This design was run with modified .lib files in place of the original ASAP7 PDK's. Gate delays, capacitances and power were changed (see the excerpt below), so these are not the results of the original ASAP7. The PDK's .lef, .gds and wire RC files are unchanged.

<file path="src/rtl/gpio_debounce_pkg.sv">
// Shared types for the gpio input debouncer: dbus request/response structs,
// register offsets and the per-pin filter state encoding.
package gpio_debounce_pkg;

  typedef struct packed {
    logic [31:0] addr;
    logic [31:0] w_data;
    logic        w_en;
    logic        req;
  } type_dbus2peri_s;

  typedef struct packed {
    logic [31:0] r_data;
    logic        ack;
  } type_peri2dbus_s;

  typedef enum logic [7:0] {
    DEB_CTRL_R   = 8'h00,
    DEB_THRESH_R = 8'h04,
    DEB_STATUS_R = 8'h08,
    DEB_EDGE_R   = 8'h0C
  } type_gpio_deb_regs_e;

  typedef enum logic {
    DEB_STABLE   = 1'b0,
    DEB_COUNTING = 1'b1
  } type_deb_state_e;

endpackage

</file>
<file path="src/rtl/gpio_deb_pin.sv">
// One conditioned pin: synchroniser, stable-time filter and registered
// rise/fall pulses aligned with the level change.
module gpio_deb_pin
  import gpio_debounce_pkg::*;
#(
  parameter int unsigned CNT_W       = 16,
  parameter int unsigned SYNC_STAGES = 2
) (
  input  logic             clk,
  input  logic             rst_n,
  input  logic             pad,
  input  logic             bypass,
  input  logic [CNT_W-1:0] thresh,
  output logic             level,
  output logic             rise,
  output logic             fall
);

  logic [SYNC_STAGES-1:0] sync_q;
  logic                   s;
  type_deb_state_e        state_q, state_nxt;
  logic [CNT_W-1:0]       cnt_q, cnt_nxt;
  logic [CNT_W-1:0]       eff_thresh;
  logic                   level_nxt;

  assign s          = sync_q[SYNC_STAGES-1];
  assign eff_thresh = (thresh == '0) ? CNT_W'(1) : thresh;

  always_ff @(posedge clk or negedge rst_n) begin
    if (!rst_n) begin
      sync_q  <= '0;
      state_q <= DEB_STABLE;
      cnt_q   <= '0;
      level   <= 1'b0;
      rise    <= 1'b0;
      fall    <= 1'b0;
    end else begin
      sync_q  <= {sync_q[SYNC_STAGES-2:0], pad};
      state_q <= state_nxt;
      cnt_q   <= cnt_nxt;
      level   <= level_nxt;
      rise    <= level_nxt & ~level;
      fall    <= ~level_nxt & level;
    end
  end

  always_comb begin
    state_nxt = state_q;
    cnt_nxt   = cnt_q;
    level_nxt = level;
    if (bypass) begin
      state_nxt = DEB_STABLE;
      cnt_nxt   = '0;
      level_nxt = s;
    end else begin
      case (state_q)
        DEB_STABLE: begin
          cnt_nxt = '0;
          if (s != level) begin
            state_nxt = DEB_COUNTING;
            cnt_nxt   = CNT_W'(1);
          end
        end
        DEB_COUNTING: begin
          if (s == level) begin
            state_nxt = DEB_STABLE;
            cnt_nxt   = '0;
          end else if (cnt_q >= eff_thresh) begin
            level_nxt = ~level;
            state_nxt = DEB_STABLE;
            cnt_nxt   = '0;
          end else if (cnt_q != '1) begin
            cnt_nxt = cnt_q + CNT_W'(1);
          end
        end
      endcase
    end
  end

endmodule

</file>
<file path="src/rtl/gpio_debounce.sv">
// Pad input conditioner: per-pin debounce filters plus a dbus register slave
// for threshold, bypass control, live status and sticky edge flags.
module gpio_debounce
  import gpio_debounce_pkg::*;
#(
  parameter int unsigned     NUM_PINS       = 8,
  parameter int unsigned     CNT_W          = 16,
  parameter int unsigned     SYNC_STAGES    = 2,
  parameter logic [CNT_W-1:0] DEFAULT_THRESH = 16'd1000
) (
  input  logic                clk,
  input  logic                rst_n,
  input  logic                deb_sel_i,
  input  type_dbus2peri_s     dbus2deb_i,
  output type_peri2dbus_s     deb2dbus_o,
  input  logic [NUM_PINS-1:0] pad_i,
  output logic [NUM_PINS-1:0] pin_o,
  output logic [NUM_PINS-1:0] rise_o,
  output logic [NUM_PINS-1:0] fall_o
);

  logic [NUM_PINS-1:0]   ctrl_q;
  logic [CNT_W-1:0]      thresh_q;
  logic [2*NUM_PINS-1:0] edge_q;
  logic [2*NUM_PINS-1:0] edge_clr;
  logic                  ack_q;
  logic [31:0]           rdata_q;
  logic [31:0]           rd_data;
  logic [7:0]            reg_addr;
  logic                  rd_req, wr_req, svc;
  logic                  unused;

  assign reg_addr = dbus2deb_i.addr[7:0];
  assign rd_req   = dbus2deb_i.req & ~dbus2deb_i.w_en & deb_sel_i;
  assign wr_req   = dbus2deb_i.req &  dbus2deb_i.w_en & deb_sel_i;
  assign svc      = (rd_req | wr_req) & ~ack_q;
  assign unused   = ^{dbus2deb_i.addr[31:8], dbus2deb_i.w_data};

  assign deb2dbus_o = {rdata_q, ack_q};

  for (genvar i = 0; i < NUM_PINS; i++) begin : g_pin
    gpio_deb_pin #(
      .CNT_W      (CNT_W),
      .SYNC_STAGES(SYNC_STAGES)
    ) u_pin (
      .clk   (clk),
      .rst_n (rst_n),
      .pad   (pad_i[i]),
      .bypass(ctrl_q[i]),
      .thresh(thresh_q),
      .level (pin_o[i]),
      .rise  (rise_o[i]),
      .fall  (fall_o[i])
    );
  end

  always_comb begin
    rd_data = '0;
    case (reg_addr)
      DEB_CTRL_R:   rd_data = 32'(ctrl_q);
      DEB_THRESH_R: rd_data = 32'(thresh_q);
      DEB_STATUS_R: rd_data = 32'(pin_o);
      DEB_EDGE_R:   rd_data = 32'(edge_q);
      default:      rd_data = '0;
    endcase
  end

  always_comb begin
    edge_clr = '0;
    if (svc && wr_req && reg_addr == DEB_EDGE_R) begin
      edge_clr = dbus2deb_i.w_data[2*NUM_PINS-1:0];
    end
  end

  always_ff @(posedge clk or negedge rst_n) begin
    if (!rst_n) begin
      ctrl_q   <= '0;
      thresh_q <= DEFAULT_THRESH;
      edge_q   <= '0;
      ack_q    <= 1'b0;
      rdata_q  <= '0;
    end else begin
      // Set is ORed in after the clear so a same-cycle edge survives W1C.
      edge_q  <= (edge_q & ~edge_clr) | {fall_o, rise_o};
      ack_q   <= svc;
      rdata_q <= (svc && rd_req) ? rd_data : '0;
      if (svc && wr_req) begin
        if (reg_addr == DEB_CTRL_R)   ctrl_q   <= dbus2deb_i.w_data[NUM_PINS-1:0];
        if (reg_addr == DEB_THRESH_R) thresh_q <= dbus2deb_i.w_data[CNT_W-1:0];
      end
    end
  end

endmodule
</file>
<file path="config.mk">
export PLATFORM = asap7
export DESIGN_NAME = gpio_debounce
export DESIGN_NICKNAME = d
export VERILOG_FILES = /design/src/rtl/gpio_debounce_pkg.sv /design/src/rtl/gpio_deb_pin.sv /design/src/rtl/gpio_debounce.sv
export SDC_FILE = /design/constraint.sdc
export NUM_CORES = 1
export LEC_CHECK = 0
export BUFFER_PORTS_ARGS = -buffer_cell BUFx2_ASAP7_75t_R
export CAP_MARGIN = 20
export CELL_PAD_IN_SITES_DETAIL_PLACEMENT = 1
export CELL_PAD_IN_SITES_GLOBAL_PLACEMENT = 2
export CORE_MARGIN = 1.2
export CORE_UTILIZATION = 45
export CORNER = TC
export CTS_CLUSTER_DIAMETER = 10
export CTS_CLUSTER_SIZE = 16
export DETAILED_ROUTE_END_ITERATION = 12
export HOLD_SLACK_MARGIN = 15.0
export PLACE_DENSITY = 0.95
export SYNTH_ARGS = -nofsm -noshare
export SYNTH_HDL_FRONTEND = slang
export SYNTH_SLANG_ARGS = --single-unit
export TC_NLDM_LIB_FILES = /design/modified/asap7sc7p5t_AO_RVT_TT_nldm_211120.lib /design/modified/asap7sc7p5t_INVBUF_RVT_TT_nldm_220122.lib /design/modified/asap7sc7p5t_OA_RVT_TT_nldm_211120.lib /design/modified/asap7sc7p5t_SIMPLE_RVT_TT_nldm_211120.lib /design/modified/asap7sc7p5t_SEQ_RVT_TT_nldm_220123.lib
export TNS_END_PERCENT = 5
</file>
<file path="constraint.sdc">
# times in ps, capacitances in fF
create_clock -name clk -period 920 [get_ports clk]
set_input_delay 92 -clock clk [delete_from_list [all_inputs] [get_ports clk]]
set_output_delay 92 -clock clk [all_outputs]
set_load 3 [all_outputs]
</file>
<file path="asap7_excerpts/config.mk">
# From asap7/config.mk (excerpt)
# A value set with ?= is a default, which the design's own settings replace.
export DONT_USE_CELLS          = *x1p*_ASAP7* *xp*_ASAP7*
export DONT_USE_CELLS          += SDF* ICG*
export MIN_ROUTING_LAYER       ?= M2
export MIN_CLK_ROUTING_LAYER   ?= M4
export MAX_ROUTING_LAYER       ?= M7
</file>
<file path="asap7_excerpts/tech.lef">
# From asap7/lef/asap7_tech_1x_201209.lef (excerpt)
LAYER M1
  TYPE ROUTING ;
  DIRECTION VERTICAL ;
  PITCH 0.036 ;
  WIDTH 0.018 ;
END M1
LAYER M2
  TYPE ROUTING ;
  DIRECTION HORIZONTAL ;
  WIDTH 0.018 ;
  PITCH 0.045 0.036 ;
END M2
LAYER M3
  TYPE ROUTING ;
  DIRECTION VERTICAL ;
  PITCH 0.036 ;
  WIDTH 0.018 ;
END M3
LAYER M4
  TYPE ROUTING ;
  DIRECTION HORIZONTAL ;
  PITCH 0.048 ;
  WIDTH 0.024 ;
END M4
LAYER M5
  TYPE ROUTING ;
  DIRECTION VERTICAL ;
  PITCH 0.048 ;
  WIDTH 0.024 ;
END M5
LAYER M6
  TYPE ROUTING ;
  DIRECTION HORIZONTAL ;
  PITCH 0.064 ;
  WIDTH 0.032 ;
END M6
LAYER M7
  TYPE ROUTING ;
  DIRECTION VERTICAL ;
  PITCH 0.064 ;
  WIDTH 0.032 ;
  TYPE ROUTING ;
  DIRECTION VERTICAL ;
END M7
# From asap7/lef/asap7sc7p5t_28_R_1x_220121a.lef (excerpt)
SITE asap7sc7p5t
  CLASS CORE ;
  SIZE 0.054 BY 0.270 ;
END asap7sc7p5t
</file>
<file path="asap7_excerpts/setRC.tcl">
# From asap7/setRC.tcl (excerpt)
# Resistance in kohm and capacitance in fF, per um of wire. Final timing uses extracted values instead.
set_layer_rc -layer M2 -resistance 4.62311E-02 -capacitance 1.84542E-01
set_layer_rc -layer M3 -resistance 3.63251E-02 -capacitance 1.53955E-01
set_layer_rc -layer M4 -resistance 2.03083E-02 -capacitance 1.89434E-01
set_layer_rc -layer M5 -resistance 1.93005E-02 -capacitance 1.71593E-01
set_layer_rc -layer M6 -resistance 1.18619E-02 -capacitance 1.76146E-01
set_layer_rc -layer M7 -resistance 1.25311E-02 -capacitance 1.47030E-01
set_wire_rc -signal -resistance 3.23151E-02 -capacitance 1.73323E-01
set_wire_rc -clock -resistance 5.13971E-02 -capacitance 1.44549E-01
</file>
<file path="asap7_excerpts/modified/cells.lib">
/* Modified .lib (not the original ASAP7 values) */
/* Excerpt of the modified library that the flow read. It holds, for a selection of cell families,
   the type with the most instances after synthesis of the first run. It also covers part of the
   worst setup path after synthesis of the first run. Delay tables are given for some arcs of that
   path, cut to the rows and columns near its slews and loads. Where several tables fit an arc's
   edges, the slowest sets its delay; tables that set no delay on this path are left out. Further
   tables are examples, with their first few index points only. All files have the units and
   conditions of the first. Everything else is left out. */
/* /design/modified/asap7sc7p5t_AO_RVT_TT_nldm_211120.lib (modified) */
library (asap7sc7p5t_AO_RVT_TT_nldm_211120) {
  delay_model : table_lookup;
  capacitive_load_unit (1,ff);
  leakage_power_unit : "1pW";
  time_unit : "1ps";
  voltage_unit : "1V";
  input_threshold_pct_fall : 50;
  input_threshold_pct_rise : 50;
  nom_voltage : 0.7;
  output_threshold_pct_fall : 50;
  output_threshold_pct_rise : 50;
  slew_lower_threshold_pct_fall : 10;
  slew_lower_threshold_pct_rise : 10;
  slew_upper_threshold_pct_fall : 90;
  slew_upper_threshold_pct_rise : 90;
  lu_table_template (delay_template_7x7_x1) {
    variable_1 : input_net_transition;
    variable_2 : total_output_net_capacitance;
  }
  cell (AO21x1_ASAP7_75t_R) {
    area : 0.08748;
    leakage_power () {
      value : 52.1732;
    }
    pin (Y) {
      direction : output;
      function : "(A1 * A2) + (B)";
      max_capacitance : 46.08;
      timing () {
        related_pin : "A1";
        timing_sense : positive_unate;
        timing_type : combinational;
        cell_rise (delay_template_7x7_x1) {
          index_1 ("5, 10");
          index_2 ("0.72, 1.44");
          values ( \
            "19.3528, 23.1512", \
            "20.6387, 24.4353" \
          );
        }
      }
    }
    pin (A1) {
      direction : input;
      capacitance : 0.567145;
    }
    pin (A2) {
      direction : input;
      capacitance : 0.58142;
    }
    pin (B) {
      direction : input;
      capacitance : 0.582152;
    }
  }
}
/* /design/modified/asap7sc7p5t_INVBUF_RVT_TT_nldm_220122.lib (modified) */
library (asap7sc7p5t_INVBUF_RVT_TT_nldm_211120) {
  lu_table_template (delay_template_7x7_x1) {
    variable_1 : input_net_transition;
    variable_2 : total_output_net_capacitance;
  }
  cell (BUFx2_ASAP7_75t_R) {
    area : 0.0729;
    leakage_power () {
      value : 57.2989;
    }
    pin (Y) {
      direction : output;
      function : "A";
      max_capacitance : 92.16;
      timing () {
        related_pin : "A";
        timing_sense : positive_unate;
        timing_type : combinational;
        cell_rise (delay_template_7x7_x1) {
          index_1 ("5, 10, 20");
          index_2 ("1.44, 2.88");
          values ( \
            "14.911, 17.8304", \
            "16.4762, 19.3343", \
            "19.3207, 22.1981" \
          );
        }
      }
    }
    pin (A) {
      direction : input;
      capacitance : 0.528936;
    }
  }
  cell (INVx1_ASAP7_75t_R) {
    area : 0.04374;
    leakage_power () {
      value : 21.9983;
    }
    pin (Y) {
      direction : output;
      function : "!A";
      max_capacitance : 46.08;
      timing () {
        related_pin : "A";
        timing_sense : negative_unate;
        timing_type : combinational;
        cell_rise (delay_template_7x7_x1) {
          index_1 ("5, 10");
          index_2 ("0.72, 1.44, 2.88");
          values ( \
            "5.66386, 8.06982, 12.7719", \
            "7.13348, 9.52504, 14.1966" \
          );
        }
      }
    }
    pin (A) {
      direction : input;
      capacitance : 0.712917;
    }
  }
}
/* /design/modified/asap7sc7p5t_OA_RVT_TT_nldm_211120.lib (modified) */
library (asap7sc7p5t_OA_RVT_TT_nldm_211120) {
  lu_table_template (delay_template_7x7_x1) {
    variable_1 : input_net_transition;
    variable_2 : total_output_net_capacitance;
  }
  cell (OA211x2_ASAP7_75t_R) {
    area : 0.11664;
    leakage_power () {
      value : 98.2365;
    }
    pin (Y) {
      direction : output;
      function : "(A1 * B * C) + (A2 * B * C)";
      max_capacitance : 92.16;
      timing () {
        related_pin : "B";
        timing_sense : positive_unate;
        timing_type : combinational;
        when : "(A1 * !A2 * C)";
        cell_rise (delay_template_7x7_x1) {
          index_1 ("20, 40, 80");
          index_2 ("1.44, 2.88");
          values ( \
            "34.8286, 39.5482", \
            "40.2137, 44.8463", \
            "47.7961, 52.6636" \
          );
        }
      }
    }
    pin (A1) {
      direction : input;
      capacitance : 0.551544;
    }
    pin (A2) {
      direction : input;
      capacitance : 0.584106;
    }
    pin (B) {
      direction : input;
      capacitance : 0.445008;
    }
    pin (C) {
      direction : input;
      capacitance : 0.457033;
    }
  }
}
/* /design/modified/asap7sc7p5t_SIMPLE_RVT_TT_nldm_211120.lib (modified) */
library (asap7sc7p5t_SIMPLE_RVT_TT_nldm_211120) {
  lu_table_template (delay_template_7x7_x1) {
    variable_1 : input_net_transition;
    variable_2 : total_output_net_capacitance;
  }
  power_lut_template (power_template_7x7_x1) {
    variable_1 : input_transition_time;
    variable_2 : total_output_net_capacitance;
  }
  cell (AND3x1_ASAP7_75t_R) {
    area : 0.08748;
    leakage_power () {
      value : 42.3192;
    }
    pin (Y) {
      direction : output;
      function : "(A * B * C)";
      max_capacitance : 46.08;
      timing () {
        related_pin : "A";
        timing_sense : positive_unate;
        timing_type : combinational;
        cell_rise (delay_template_7x7_x1) {
          index_1 ("5, 10, 20");
          index_2 ("0.72, 1.44");
          values ( \
            "21.0271, 24.6582", \
            "22.271, 25.9476", \
            "25.0225, 28.5933" \
          );
        }
      }
      internal_power () {
        related_pin : "C";
        rise_power (power_template_7x7_x1) {
          index_1 ("5, 10");
          index_2 ("0.72, 1.44, 2.88");
          values ( \
            "0.0634589, 0.066227, 0.0692023", \
            "0.0613721, 0.0640134, 0.0670065" \
          );
        }
      }
    }
    pin (A) {
      direction : input;
      capacitance : 0.766682;
    }
    pin (B) {
      direction : input;
      capacitance : 0.71892;
    }
    pin (C) {
      direction : input;
      capacitance : 0.717977;
    }
  }
  cell (MAJx2_ASAP7_75t_R) {
    area : 0.13122;
    leakage_power () {
      value : 82.5892;
    }
    pin (Y) {
      direction : output;
      function : "(A * B) + (A * C) + (B * C)";
      max_capacitance : 92.16;
      timing () {
        related_pin : "A";
        timing_sense : positive_unate;
        timing_type : combinational;
        cell_rise (delay_template_7x7_x1) {
          index_1 ("5, 10, 20");
          index_2 ("1.44, 2.88");
          values ( \
            "31.6194, 37.2302", \
            "33.7718, 39.3714", \
            "38.4916, 44.0693" \
          );
        }
      }
    }
    pin (A) {
      direction : input;
      capacitance : 0.693237;
    }
    pin (B) {
      direction : input;
      capacitance : 1.30814;
    }
    pin (C) {
      direction : input;
      capacitance : 1.11245;
    }
  }
  cell (NAND2x1_ASAP7_75t_R) {
    area : 0.08748;
    leakage_power () {
      value : 37.4066;
    }
    pin (Y) {
      direction : output;
      function : "(!A) + (!B)";
      max_capacitance : 46.08;
      timing () {
        related_pin : "B";
        timing_sense : negative_unate;
        timing_type : combinational;
        cell_rise (delay_template_7x7_x1) {
          index_1 ("10, 20");
          index_2 ("0.72, 1.44, 2.88");
          values ( \
            "14.43, 18.6994, 27.0401", \
            "18.8979, 23.8275, 32.1651" \
          );
        }
      }
      internal_power () {
        related_pin : "B";
        rise_power (power_template_7x7_x1) {
          index_1 ("5, 10");
          index_2 ("0.72, 1.44, 2.88");
          values ( \
            "0.1842, 0.191528, 0.197462", \
            "0.176954, 0.182695, 0.189335" \
          );
        }
      }
    }
    pin (A) {
      direction : input;
      capacitance : 1.21793;
    }
    pin (B) {
      direction : input;
      capacitance : 1.21811;
    }
  }
  cell (NOR2x1_ASAP7_75t_R) {
    area : 0.08748;
    leakage_power () {
      value : 45.9552;
    }
    pin (Y) {
      direction : output;
      function : "(!A * !B)";
      max_capacitance : 46.08;
      timing () {
        related_pin : "A";
        timing_sense : negative_unate;
        timing_type : combinational;
        cell_rise (delay_template_7x7_x1) {
          index_1 ("5, 10");
          index_2 ("0.72, 1.44, 2.88");
          values ( \
            "12.7247, 16.5714, 24.1493", \
            "14.7862, 18.6633, 26.2806" \
          );
        }
      }
    }
    pin (A) {
      direction : input;
      capacitance : 1.16158;
    }
    pin (B) {
      direction : input;
      capacitance : 1.17993;
    }
  }
  cell (OR2x2_ASAP7_75t_R) {
    area : 0.08748;
    pin (Y) {
      direction : output;
      function : "(A) + (B)";
      max_capacitance : 92.16;
      timing () {
        related_pin : "B";
        timing_sense : positive_unate;
        timing_type : combinational;
        cell_fall (delay_template_7x7_x1) {
          index_1 ("10, 20, 40, 80");
          index_2 ("1.44, 2.88, 5.76");
          values ( \
            "29.8824, 34.1279, 41.189", \
            "33.8789, 38.1252, 45.1922", \
            "41.25, 45.56, 52.6629", \
            "51.6522, 56.1546, 63.4819" \
          );
        }
      }
    }
    pin (A) {
      direction : input;
      capacitance : 0.471247;
    }
    pin (B) {
      direction : input;
      capacitance : 0.484311;
    }
  }
  cell (OR3x1_ASAP7_75t_R) {
    area : 0.08748;
    leakage_power () {
      value : 61.2476;
    }
    pin (Y) {
      direction : output;
      function : "(A) + (B) + (C)";
      max_capacitance : 46.08;
      timing () {
        related_pin : "C";
        timing_sense : positive_unate;
        timing_type : combinational;
        cell_fall (delay_template_7x7_x1) {
          index_1 ("20, 40, 80");
          index_2 ("2.88, 5.76");
          values ( \
            "50.4431, 63.2101", \
            "55.1108, 67.8419", \
            "62.1068, 75.0591" \
          );
        }
      }
    }
    pin (A) {
      direction : input;
      capacitance : 0.550103;
    }
    pin (B) {
      direction : input;
      capacitance : 0.514348;
    }
    pin (C) {
      direction : input;
      capacitance : 0.514614;
    }
  }
  cell (OR3x2_ASAP7_75t_R) {
    area : 0.10206;
    pin (Y) {
      direction : output;
      function : "(A) + (B) + (C)";
      max_capacitance : 92.16;
      timing () {
        related_pin : "C";
        timing_sense : positive_unate;
        timing_type : combinational;
        cell_fall (delay_template_7x7_x1) {
          index_1 ("20, 40");
          index_2 ("2.88, 5.76");
          values ( \
            "52.5124, 60.7326", \
            "57.3246, 65.5253" \
          );
        }
      }
    }
    pin (A) {
      direction : input;
      capacitance : 0.550058;
    }
    pin (B) {
      direction : input;
      capacitance : 0.512534;
    }
    pin (C) {
      direction : input;
      capacitance : 0.539837;
    }
  }
  cell (OR4x1_ASAP7_75t_R) {
    area : 0.10206;
    pin (Y) {
      direction : output;
      function : "(A) + (B) + (C) + (D)";
      max_capacitance : 46.08;
      timing () {
        related_pin : "C";
        timing_sense : positive_unate;
        timing_type : combinational;
        cell_fall (delay_template_7x7_x1) {
          index_1 ("20, 40, 80");
          index_2 ("2.88, 5.76, 11.52");
          values ( \
            "61.6509, 75.347, 99.7804", \
            "66.4057, 80.0744, 104.551", \
            "74.3931, 88.3853, 112.987" \
          );
        }
      }
    }
    pin (A) {
      direction : input;
      capacitance : 0.554443;
    }
    pin (B) {
      direction : input;
      capacitance : 0.513225;
    }
    pin (C) {
      direction : input;
      capacitance : 0.509433;
    }
    pin (D) {
      direction : input;
      capacitance : 0.527526;
    }
  }
  cell (TIEHIx1_ASAP7_75t_R) {
    area : 0.04374;
    leakage_power () {
      value : 0.385807;
    }
    pin (H) {
      direction : output;
      function : "1";
    }
  }
  cell (XOR2x2_ASAP7_75t_R) {
    area : 0.16038;
    leakage_power () {
      value : 136.398;
    }
    pin (Y) {
      direction : output;
      function : "(A * !B) + (!A * B)";
      max_capacitance : 92.16;
      timing () {
        related_pin : "A";
        timing_sense : positive_unate;
        timing_type : combinational;
        when : "!B";
        cell_rise (delay_template_7x7_x1) {
          index_1 ("5, 10, 20");
          index_2 ("1.44, 2.88");
          values ( \
            "19.0378, 22.2665", \
            "20.0348, 23.2613", \
            "21.8833, 25.0948" \
          );
        }
      }
    }
    pin (A) {
      direction : input;
      capacitance : 1.13263;
    }
    pin (B) {
      direction : input;
      capacitance : 1.1956;
    }
  }
}
/* /design/modified/asap7sc7p5t_SEQ_RVT_TT_nldm_220123.lib (modified) */
library (asap7sc7p5t_SEQ_RVT_TT_nldm_220123) {
  lu_table_template (delay_template_7x7) {
    variable_1 : input_net_transition;
    variable_2 : total_output_net_capacitance;
  }
  power_lut_template (passive_power_template_7x1) {
    variable_1 : input_transition_time;
  }
  cell (DFFASRHQNx1_ASAP7_75t_R) {
    area : 0.37908;
    leakage_power () {
      value : 132.735;
    }
    pin (QN) {
      direction : output;
      function : "IQN";
      max_capacitance : 46.08;
      timing () {
        related_pin : "CLK";
        timing_sense : non_unate;
        timing_type : rising_edge;
        cell_fall (delay_template_7x7) {
          index_1 ("5, 10");
          index_2 ("2.88, 5.76");
          values ( \
            "88.0531, 105.645", \
            "90.3185, 107.911" \
          );
        }
      }
    }
    pin (CLK) {
      direction : input;
      capacitance : 0.388835;
      internal_power () {
        when : "(!D * !RESETN * !SETN * !QN)";
        rise_power (passive_power_template_7x1) {
          index_1 ("5, 10");
          values ( \
            "0.210941, 0.208645" \
          );
        }
      }
    }
    pin (D) {
      direction : input;
      capacitance : 0.47181;
    }
    pin (RESETN) {
      direction : input;
      capacitance : 0.621424;
    }
    pin (SETN) {
      direction : input;
      capacitance : 0.906738;
    }
    ff (IQN,IQNN) {
      clear : "!SETN";
      clocked_on : "CLK";
      next_state : "!D";
      preset : "!RESETN";
    }
  }
}
</file>
The following results are with the modified .lib, not the original.
# Cells and area after synthesis of the first run, for the excerpt's cell types
[synth_cells_by_type] cell_type="DFFASRHQNx1" n=233 total_area_um2=88.326
[synth_cells_by_type] cell_type="INVx1" n=137 total_area_um2=5.992
[synth_cells_by_type] cell_type="NAND2x1" n=120 total_area_um2=10.498
[synth_cells_by_type] cell_type="AND3x1" n=114 total_area_um2=9.973
[synth_cells_by_type] cell_type="BUFx2" n=108 total_area_um2=7.873
[synth_cells_by_type] cell_type="AO21x1" n=61 total_area_um2=5.336
[synth_cells_by_type] cell_type="OR3x1" n=49 total_area_um2=4.287
[synth_cells_by_type] cell_type="XOR2x2" n=47 total_area_um2=7.538
[synth_cells_by_type] cell_type="OR2x2" n=46 total_area_um2=4.024
[synth_cells_by_type] cell_type="OA211x2" n=39 total_area_um2=4.549
[synth_cells_by_type] cell_type="NOR2x1" n=25 total_area_um2=2.187
[synth_cells_by_type] cell_type="MAJx2" n=23 total_area_um2=3.018
[synth_cells_by_type] cell_type="OR4x1" n=19 total_area_um2=1.939
[synth_cells_by_type] cell_type="OR3x2" n=3 total_area_um2=0.306
[synth_cells_by_type] cell_type="TIEHIx1" n=1 total_area_um2=0.044
[synth_cells_by_type] cell_type="types not in the excerpt (29)" n=312 total_area_um2=39.381
[synth_cells_by_type] cell_type="all cells" n=1337 total_area_um2=195.270

# Slew, load and delay along the worst setup path after synthesis of the first run
# No wires, ideal clock.
[synth_path_start] path_kind="register to register" launch_clock_arrival_ps=0.0
[synth_path_arcs] cell_type="DFFASRHQNx1" arc="CLK->QN" edge_in_out="rise->fall" in_slew_ps=0.0 load_fF=4.66 cell_delay_ps=96.6
[synth_path_arcs] cell_type="OR4x1" arc="C->Y" edge_in_out="fall->fall" in_slew_ps=64.8 load_fF=3.32 cell_delay_ps=73.5
[synth_path_arcs] cell_type="OR3x1" arc="C->Y" edge_in_out="fall->fall" in_slew_ps=40.1 load_fF=3.48 cell_delay_ps=57.8
[synth_path_arcs] cell_type="OR3x1" arc="C->Y" edge_in_out="fall->fall" in_slew_ps=38.5 load_fF=3.35 cell_delay_ps=56.8
[synth_path_arcs] cell_type="OR3x2" arc="C->Y" edge_in_out="fall->fall" in_slew_ps=37.4 load_fF=3.35 cell_delay_ps=58.0
[synth_path_arcs] cell_type="OR3x2" arc="C->Y" edge_in_out="fall->fall" in_slew_ps=27.1 load_fF=4.58 cell_delay_ps=59.1
[synth_path_arcs] cell_type="OR2x2" arc="B->Y" edge_in_out="fall->fall" in_slew_ps=32.2 load_fF=1.92 cell_delay_ps=39.8
[synth_path_arcs] cell_type="NAND2x1" arc="B->Y" edge_in_out="fall->rise" in_slew_ps=17.3 load_fF=0.45 cell_delay_ps=15.9
[synth_path_arcs] cell_type="OA211x2" arc="B->Y" edge_in_out="rise->rise" in_slew_ps=30.6 load_fF=0.47 cell_delay_ps=34.5
[synth_capture] arrival_ps=492.1 required_time_ps=892.6 slack_ps=400.5

The following results are with the modified .lib, not the original.
==> run summary, run 1 <==
status: finished, final reports clean
Inserted Clock Buffers: 18
share of cells above drive strength 1: 28.1%
Leak: 83.4 nW
max frequency: 1650 MHz
largest area contributor in the netlist: DFFASRHQNx1
antenna cells: 0
Worst-Margin Slew: 237 ps
drt drc: 0
die height: 23.2 um
Synth Register Bits: 233
TritonCTS clock tree: built
unrepaired setup endpoints after global routing: no
vias post-DR: 13440
worst min path class: in2async
WL/cell: 2.55 um
Synth top area share: 45.2%
worst reg2reg path endpoint: g_pin[1].u_pin.cnt_q[14]$_DFF_PN0_
CP startpoint kind: flip-flop
Net count, final: 1680
H-tree Lvls: 1
Max IR drop VDD: 0.00116 V
synth warn: 1
clk slew on worst S/H paths: 17 ps
CTS sink count: 233
area of the core: 426 sq um
first drt pass iteration count: 4
Clock Path Buffers: 3
critical path endpoint category: flip-flop
Max Cap Viol: 0
worst path required time: 976 ps
Hold Fails Final Rpt: 0
worst relative slew slack: 25.8%
kind of critical path: reg2reg
Setup Total Neg Slack: 0 ps
Final Cycle Share: 65.8%
IO buf count: 77
hold slack final: 22.8 ps
Synth async-reset ratio: 100%
post-synth design cell area: 195 sq um
Root Buffer: BUFx4
final wirelength: 4470 um
cells after synthesis: 1337
grt ovf: 0
total die area: 540 sq um
largest net degree at the start of global routing: 143
Worst Skew: 8.00 ps
Design Power: 0.355 mW
chip width: 23.2 um
cells on worst reg2reg path: 8
sequential fraction of the synthesis area: 45.2%
First DRT Iteration DRCs: 377
Worst R2R Setup Slack: 315 ps
synth cell count leaders: DFFASRHQNx1 (233), INVx1 (137), NAND2x1 (120)
P&R area growth vs syn: 9.97%
first-pass GRT wire length: 6840 um
gr usage total: 9.90%
Synth Flop Type: DFFASRHQNx1
Post-CTS Hold Buffers: 16
most frequent cell after synthesis: DFFASRHQNx1
Min Clock Period, post-route: 605 ps
post-route ant nets: 0
cell row count: 76
post-DP HPWL: 3160 um
pwr dens: 1650 nW/um^2
# IOs: 134
Starting Density: 45.9%
unique cell type count in the Yosys netlist: 44
vias in the first global route: 12552
RR Startpoint: thresh_q[9]$_DFFE_PN1P_
Max Fanout on Critical Path: 15
post-cts gate resize count: 0
critical path arrival: 661 ps
Routability Congestion: 0.563
Syn Area/Cell: 0.146 sq um
Max Slew Vio Count: 0
Setup Buffers After CTS: 0
later-pin clock latency in the skew report: 84 ps
Synth area leaders: DFFASRHQNx1 (45%), NAND2x1 (5.4%), AND3x1 (5.1%), BUFx2 (4.0%), XOR2x2 (3.9%)
drt via density: 7.65
Setup Viol. Count Final: 0
==> cell type report <==
type	instances	area, sq um
Sequential cell	233	88.3
Multi-Input combinational cell	854	92.7
Inverter	137	5.99
Tie cell	249	10.9
Timing Repair Buffer	110	8.66
Clock inverter	1	0.321
Tap cell	152	4.43
Fill cell	2777	211
Clock buffer	20	3.44
==> cell usage in the layout (no fill, tap or decap), types with 4 or more instances in the layout <==
cell,count
OR4x1,19
OA21x2,39
BUFx2,97
OR2x2,46
AND4x1,13
AND2x2,59
XOR2x2,47
OA31x2,4
AND5x1,4
NAND2x1,120
AO22x1,16
AO222x2,6
OR5x1,7
MAJx2,23
TIELOx1,16
INVx1,137
AO21x1,61
AOI211x1,7
OR3x1,49
BUFx3,11
OAI22x1,24
OA22x2,7
AO221x1,14
AND3x1,114
AOI21x1,10
XNOR2x2,36
TIEHIx1,233
AOI22x1,9
NOR2x1,25
OA211x2,39
BUFx8,15
DFFASRHQNx1,233
OAI21x1,34
==> logic make-up after synthesis <==
logic type,count (synthesis),synth area share (%)
adder cells (fa/ha/maj),23,1.55
AO/OA/AOI/OAI,280,17.4
buffers and inverters,248,7.26
other,2,0.0448
flip-flops,233,45.2
AND/OR/NAND/NOR,466,21.5
XOR/XNOR,85,7.00
==> per-stage QoR <==
stage               setup WS [ps]  util, %  std cells  cell area [sq um]
detailed placement            325     49.1       1714                209
global placement              333     49.1       1714                209
global route                  295     50.5       1756                215
floorplan                     400        -       1584                206
finish                        315     50.5       1756                215
CTS                           322     50.3       1751                214
==> worst max-delay path, stage by stage, from the launching register on <==
cell and delay, ps:
DFFASRHQNx1 143, AND4x1 51, AND4x1 36, AO21x1 78, NAND2x1 27, AO21x1 33, AOI211x1 54, AND4x1 96
AND3x1 43
==> registers in the layout, summed over array words and instances (netlist names) <==
name / flops
g_pin.u_pin.sync_q: 16
g_pin.u_pin.rise: 8
g_pin.u_pin.state_q: 8
edge_q: 16
rdata_q: 16
ctrl_q: 8
g_pin.u_pin.cnt_q: 128
ack_q: 1
g_pin.u_pin.fall: 8
thresh_q: 16
g_pin.u_pin.level: 8
==> per-layer routing <==
layer  track usage (%)  wire [um]  vias to the layer above
M6                   0          0                        0
M7                   0          0                        -
M5                1.80        122                        0
M3                20.9       2280                      762
M1                   -          -                     4788
M4                2.13        442                      106
M2                23.4       1630                     7784
==> power by group <==
part / switching [mW] / internal [mW]
sequential: 0.00556 / 0.147
clock: 0.0871 / 0.0666
combinational: 0.0331 / 0.0155
==> worst max path at each step <==
stage	start	endpoint	slack [ps]	depth (start not counted)
5_1_grt	thresh_q[4]$_DFFE_PN0P_	g_pin[1].u_pin.cnt_q[14]$_DFF_PN0_	295	8
3_5_place_dp	thresh_q[4]$_DFFE_PN0P_	g_pin[1].u_pin.cnt_q[11]$_DFF_PN0_	325	8
2_1_floorplan	g_pin[2].u_pin.cnt_q[1]$_DFF_PN0_	g_pin[2].u_pin.cnt_q[13]$_DFF_PN0_	400	8
3_3_place_gp	thresh_q[9]$_DFFE_PN1P_	g_pin[2].u_pin.cnt_q[13]$_DFF_PN0_	333	8
6_report	thresh_q[9]$_DFFE_PN1P_	g_pin[1].u_pin.cnt_q[14]$_DFF_PN0_	315	8
4_1_cts	thresh_q[4]$_DFFE_PN0P_	g_pin[1].u_pin.cnt_q[14]$_DFF_PN0_	322	8
Power figures use the tool's default switching activity.
==> run 2, diff against run 1 <==
--- a/config.mk
+++ b/config.mk
@@ -10,13 +10,13 @@
 export CELL_PAD_IN_SITES_DETAIL_PLACEMENT = 1
 export CELL_PAD_IN_SITES_GLOBAL_PLACEMENT = 2
 export CORE_MARGIN = 1.2
-export CORE_UTILIZATION = 45
+export CORE_UTILIZATION = 42
 export CORNER = TC
 export CTS_CLUSTER_DIAMETER = 10
 export CTS_CLUSTER_SIZE = 16
 export DETAILED_ROUTE_END_ITERATION = 12
 export HOLD_SLACK_MARGIN = 15.0
-export PLACE_DENSITY = 0.95
+export PLACE_DENSITY = 0.92
 export SYNTH_ARGS = -nofsm -noshare
 export SYNTH_HDL_FRONTEND = slang
 export SYNTH_SLANG_ARGS = --single-unit
==> constraint.sdc (replaced) <==
# times in ps, capacitances in fF
create_clock -name clk -period 580 [get_ports clk]
set_input_delay 58 -clock clk [delete_from_list [all_inputs] [get_ports clk]]
set_output_delay 58 -clock clk [all_outputs]
set_load 3 [all_outputs]
The following results are with the modified .lib, not the original.
==> run 2 against run 1 <==
Via count rose by 3.9%. Critical path depth is the same. Global-route usage fell by 0.32 points. Sequential cell count unchanged. Critical endpoint is now g_pin[2].u_pin.cnt_q[15]$_DFF_PN0_. Largest power group unchanged.
==> run summary, run 2 (synthesis gave the netlist of run 1 again) <==
Setup Viol. Count Final: 0
first-pass GRT wire length: 7150 um
critical-path cell list: OR4x1 -> OR3x1 -> OR3x1 -> OR3x2 -> OR3x2 -> OR3x1 -> NAND2x1 -> AND2x2
Min Clock Period, post-route: 540 ps
Hold Fails Final Rpt: 0
critical path arrival: 588 ps
cell row count: 79
drt drc: 0
worst path required time: 627 ps
chip width: 24.0 um
vias post-DR: 13963
Inserted Clock Buffers: 18
pwr dens: 3000 nW/um^2
IO buf count: 77
Worst-Margin Slew: 296 ps
worst relative slew slack: 7.38%
Starting Density: 42.6%
TritonCTS clock tree: built
unrepaired setup endpoints after global routing: no
worst min path class: in2reg
WL M2: 1780 um
vias in the first global route: 12675
Design Power: 0.670 mW
total length of routed M3 wires: 2380 um
hold slack final: 17.0 ps
die height: 24.0 um
Slowest cell on crit path: DFFASRHQNx1
Worst Skew: 9.61 ps
setup ws final: 39.8 ps
post-route ant nets: 0
Most flops, register: g_pin.u_pin.cnt_q
grt ovf: 0
Setup Total Neg Slack: 0 ps
Clock Path Buffers: 3
WL M4: 482 um
later-pin clock latency in the skew report: 78 ps
area of the core: 458 sq um
cell family with most CP delay: simple AND/OR/NAND/NOR gates
kind of critical path: reg2reg
largest net degree at the start of global routing: 94
Max Cap Viol: 0
P&R area growth vs syn: 14.5%
# IOs: 134
post-DP HPWL: 3410 um
Routability Congestion: 0.573
max frequency: 1850 MHz
Net count, final: 1763
CP startpoint kind: flip-flop
antenna cells: 0
status: finished, final reports clean
post-cts gate resize count: 0
H-tree Lvls: 1
critical path endpoint category: flip-flop
WL/cell: 2.54 um
First DRT Iteration DRCs: 339
final wirelength: 4690 um
share of cells above drive strength 1: 31.5%
placed cell area: 214 sq um
post-route cell area: 224 sq um
first drt pass iteration count: 4
gr usage total: 9.58%
Root Buffer: BUFx8
Max Fanout on Critical Path: 6
Final Cycle Share: 93.1%
Top cell by count, worst path: OR3x1
drt via density: 7.57
CP max stage delay: 94 ps
clk slew on worst S/H paths: 12 ps
Leak: 90.5 nW
CTS sink count: 233
Max Slew Vio Count: 0
most frequent cells in the layout: DFFASRHQNx1 (233), TIEHIx1 (233), INVx1 (138), BUFx2 (125), NAND2x1 (120)
Max IR drop VDD: 0.00230 V
pre-CTS setup slack: 50.0 ps
total die area: 574 sq um
max FFs per register: 128
CP Buf/Inv Count: 0
## run 2: changes by cell type in the layout (fill, tap and decap cells not counted), sizes merged
cell     before  now
INV         137  139
CKINVDC       1    0
BUF         130  212
## run 2: area by class of cell
type	count	area [sq um]
clock buffers	19	5.66
flip-flops and latches	233	88.3
inverters	137	5.99
clock inverters	2	0.117
tie cells	249	10.9
multi-input cells	854	92.7
repair buffers	193	15.3
well taps	158	4.61
fillers	2929	235
## run 2: worst reg2reg max path, stage by stage (launching register included)
cell,delay (ps)
DFFASRHQNx1,94
OR4x1,73
OR3x1,61
OR3x1,61
OR3x2,61
OR3x2,62
OR3x1,51
NAND2x1,22
AND2x2,26
## run 2: path summary, 6_finish.rpt
path / startpoint / endpoint / slack [ps] / cells past startpoint
max in group asynchronous: rst_n / thresh_q[9]$_DFFE_PN1P_ / 379 / 4
worst min-delay path: dbus2deb_i[5] / thresh_q[3]$_DFFE_PN1P_ / 17 / 3
worst max register to register: g_pin[2].u_pin.cnt_q[3]$_DFF_PN0_ / g_pin[2].u_pin.cnt_q[15]$_DFF_PN0_ / 40 / 8
worst max-delay path: g_pin[2].u_pin.cnt_q[3]$_DFF_PN0_ / g_pin[2].u_pin.cnt_q[15]$_DFF_PN0_ / 40 / 8
worst min register to register: g_pin[2].u_pin.sync_q[0]$_DFF_PN0_ / g_pin[2].u_pin.sync_q[1]$_DFF_PN0_ / 55 / 1
min in group asynchronous: rst_n / g_pin[7].u_pin.cnt_q[6]$_DFF_PN0_ / 23 / 3
## run 2: timing repair
item | 4_1_cts | 5_1_grt
hold endpoints to repair | 135 | 2
setup buffers | 0 | 0
hold buffers | 47 | 2
## run 2: layer usage
layer	share of wire [%]	track usage (%)
M2	38	23.1
M3	51	20.2
M4	10	2.13
M5	1.2	1.17
M6	0	0
M7	0	0
## run 2: metrics by stage
stage | cells | util (%)
floorplan | 1584 | -
global placement | 1775 | 46.7
detailed placement | 1775 | 46.7
CTS | 1843 | 48.7
global route | 1845 | 48.8
finish | 1845 | 48.8
## run 2: report_power, final
part	leakage, nW	internal [mW]	total [mW]	switching (mW)
clock network	3.78	0.186	0.344	0.158
registers	16.4	0.235	0.243	0.00790
logic	70.4	0.0279	0.0837	0.0557
total	90.5	0.449	0.670	0.221
==> run 3, diff against run 2 <==
--- a/config.mk
+++ b/config.mk
@@ -12,6 +12,7 @@
 export CORE_MARGIN = 1.2
 export CORE_UTILIZATION = 42
 export CORNER = TC
+export CTS_BUF_LIST = BUFx2_ASAP7_75t_R BUFx4_ASAP7_75t_R BUFx8_ASAP7_75t_R
 export CTS_CLUSTER_DIAMETER = 10
 export CTS_CLUSTER_SIZE = 16
 export DETAILED_ROUTE_END_ITERATION = 12
The following results are with the modified .lib, not the original.
==> run 3 against run 2 <==
Setup slack improved by 3.9 ps. Global-route usage hardly changed. Design area shrank 1.1%. Die area stayed put. Via count shrank 0.79%. Total power is 16% lower. Sequential share of layout area is 0.44 points higher. Critical endpoint unchanged.
==> run summary, run 3 (synthesis gave the netlist of run 1 again) <==
status: finished, final reports clean
pwr dens: 2550 nW/um^2
hold slack final: 20.5 ps
Max IR drop VDD: 0.00157 V
total die area: 574 sq um
CTS sink count: 233
vias post-DR: 13853
Final Cycle Share: 92.5%
Starting Density: 42.6%
fin cells: 1843
Worst-Margin Slew: 245 ps
most frequent cells in the layout: DFFASRHQNx1 (233), TIEHIx1 (233), INVx1 (138), BUFx2 (123), NAND2x1 (120)
largest net degree at the start of global routing: 95
drt via density: 7.52
# IOs: 134
Filler cells: 2928
Hold Fails Final Rpt: 0
Max Cap Viol: 0
Worst Skew: 5.36 ps
WL/cell: 2.53 um
First DRT Iteration DRCs: 401
critical path endpoint category: flip-flop
Setup Total Neg Slack: 0 ps
later-pin clock latency in the skew report: 70 ps
first drt pass iteration count: 4
vias in the first global route: 12688
TritonCTS clock tree: built
kind of critical path: reg2reg
Clock Path Buffers: 3
critical path arrival: 582 ps
Net count, final: 1761
Leak: 88.6 nW
area of the core: 458 sq um
Setup Buffers After CTS: 0
final wirelength: 4670 um
worst relative slew slack: 23.4%
Most flops, register: g_pin.u_pin.cnt_q
max frequency: 1860 MHz
drt drc: 0
Setup Viol. Count Final: 0
grt ovf: 0
worst path required time: 626 ps
DP Cell Count: 1775
post-DP HPWL: 3410 um
Routability Congestion: 0.573
P&R area growth vs syn: 13.2%
H-tree Lvls: 1
share of cells above drive strength 1: 31.5%
gr usage total: 9.55%
CP startpoint kind: flip-flop
Inserted Clock Buffers: 18
IO buf count: 77
first-pass GRT wire length: 7140 um
Root Buffer: BUFx8
Min Clock Period, post-route: 536 ps
chip width: 24.0 um
unrepaired setup endpoints after global routing: no
clk slew on worst S/H paths: 18 ps
antenna cells: 0
Max Slew Vio Count: 0
die height: 24.0 um
cell row count: 79
max FFs per register: 128
WL M4: 447 um
worst min path class: in2reg
WL M2: 1770 um
total length of routed M3 wires: 2380 um
Max Fanout on Critical Path: 6
post-route ant nets: 0
## run 3: through the flow
stage	power, mW	instance area [sq um]	util, %	setup slack [ps]
floorplan	0.302	206	-	60.5
global placement	0.324	214	46.7	56.5
detailed placement	0.325	214	46.7	50.0
CTS	0.565	221	48.2	46.7
global route	0.584	221	48.2	34.0
finish	0.564	221	48.2	43.6
## run 3: final cells by class
| class | instances | area, sq um | area share, % |
|---|---|---|---|
| inverters | 137 | 5.99 | 2.71 |
| well taps | 158 | 4.61 | 2.08 |
| flip-flops and latches | 233 | 88.3 | 39.9 |
| tie cells | 249 | 10.9 | 4.93 |
| multi-input cells | 854 | 92.7 | 41.9 |
| clock buffers | 19 | 3.32 | 1.50 |
| clock inverters | 2 | 0.117 | 0.0528 |
| repair buffers | 191 | 15.2 | 6.86 |
## run 3: worst max-delay path, stage by stage (launching register included)
cell         delay (ps)
DFFASRHQNx1          97
OR4x1                72
OR3x1                60
OR3x1                60
OR3x2                60
OR3x2                62
OR3x1                51
NAND2x1              22
AND2x2               26
## run 3: power by group
group | internal [mW] | switching (mW)
sequential | 0.234 | 0.00789
combinational | 0.0277 | 0.0558
clock | 0.102 | 0.137
total | 0.363 | 0.200
## run 3: what timing repair did
action                                 CTS  global route
resized for setup                        0             0
endpoints found under the hold margin  128             0
hold buffers                            47             0
## run 3: path summary, 6_finish.rpt
check                                                        start                            endpoint  slack [ps]  cells past startpoint
worst min-delay path                                 dbus2deb_i[5]             thresh_q[3]$_DFFE_PN1P_          21                      3
max in group asynchronous                                    rst_n             thresh_q[9]$_DFFE_PN1P_         391                      4
worst min register to register  g_pin[2].u_pin.sync_q[0]$_DFF_PN0_  g_pin[2].u_pin.sync_q[1]$_DFF_PN0_          57                      1
worst max-delay path             g_pin[2].u_pin.cnt_q[3]$_DFF_PN0_  g_pin[2].u_pin.cnt_q[15]$_DFF_PN0_          44                      8
worst max register to register   g_pin[2].u_pin.cnt_q[3]$_DFF_PN0_  g_pin[2].u_pin.cnt_q[15]$_DFF_PN0_          44                      8
min in group asynchronous                                    rst_n   g_pin[0].u_pin.cnt_q[3]$_DFF_PN0_          21                      3
## run 3: layer usage
metal / up-vias / part of all wire, % / track usage, %
M3: 800 / 51 / 20.2
M1: 4950 / - / -
M4: 70 / 9.6 / 1.85
M5: 0 / 1.6 / 1.31
M2: 8033 / 38 / 23.0
M7: - / 0 / 0
M6: 0 / 0 / 0
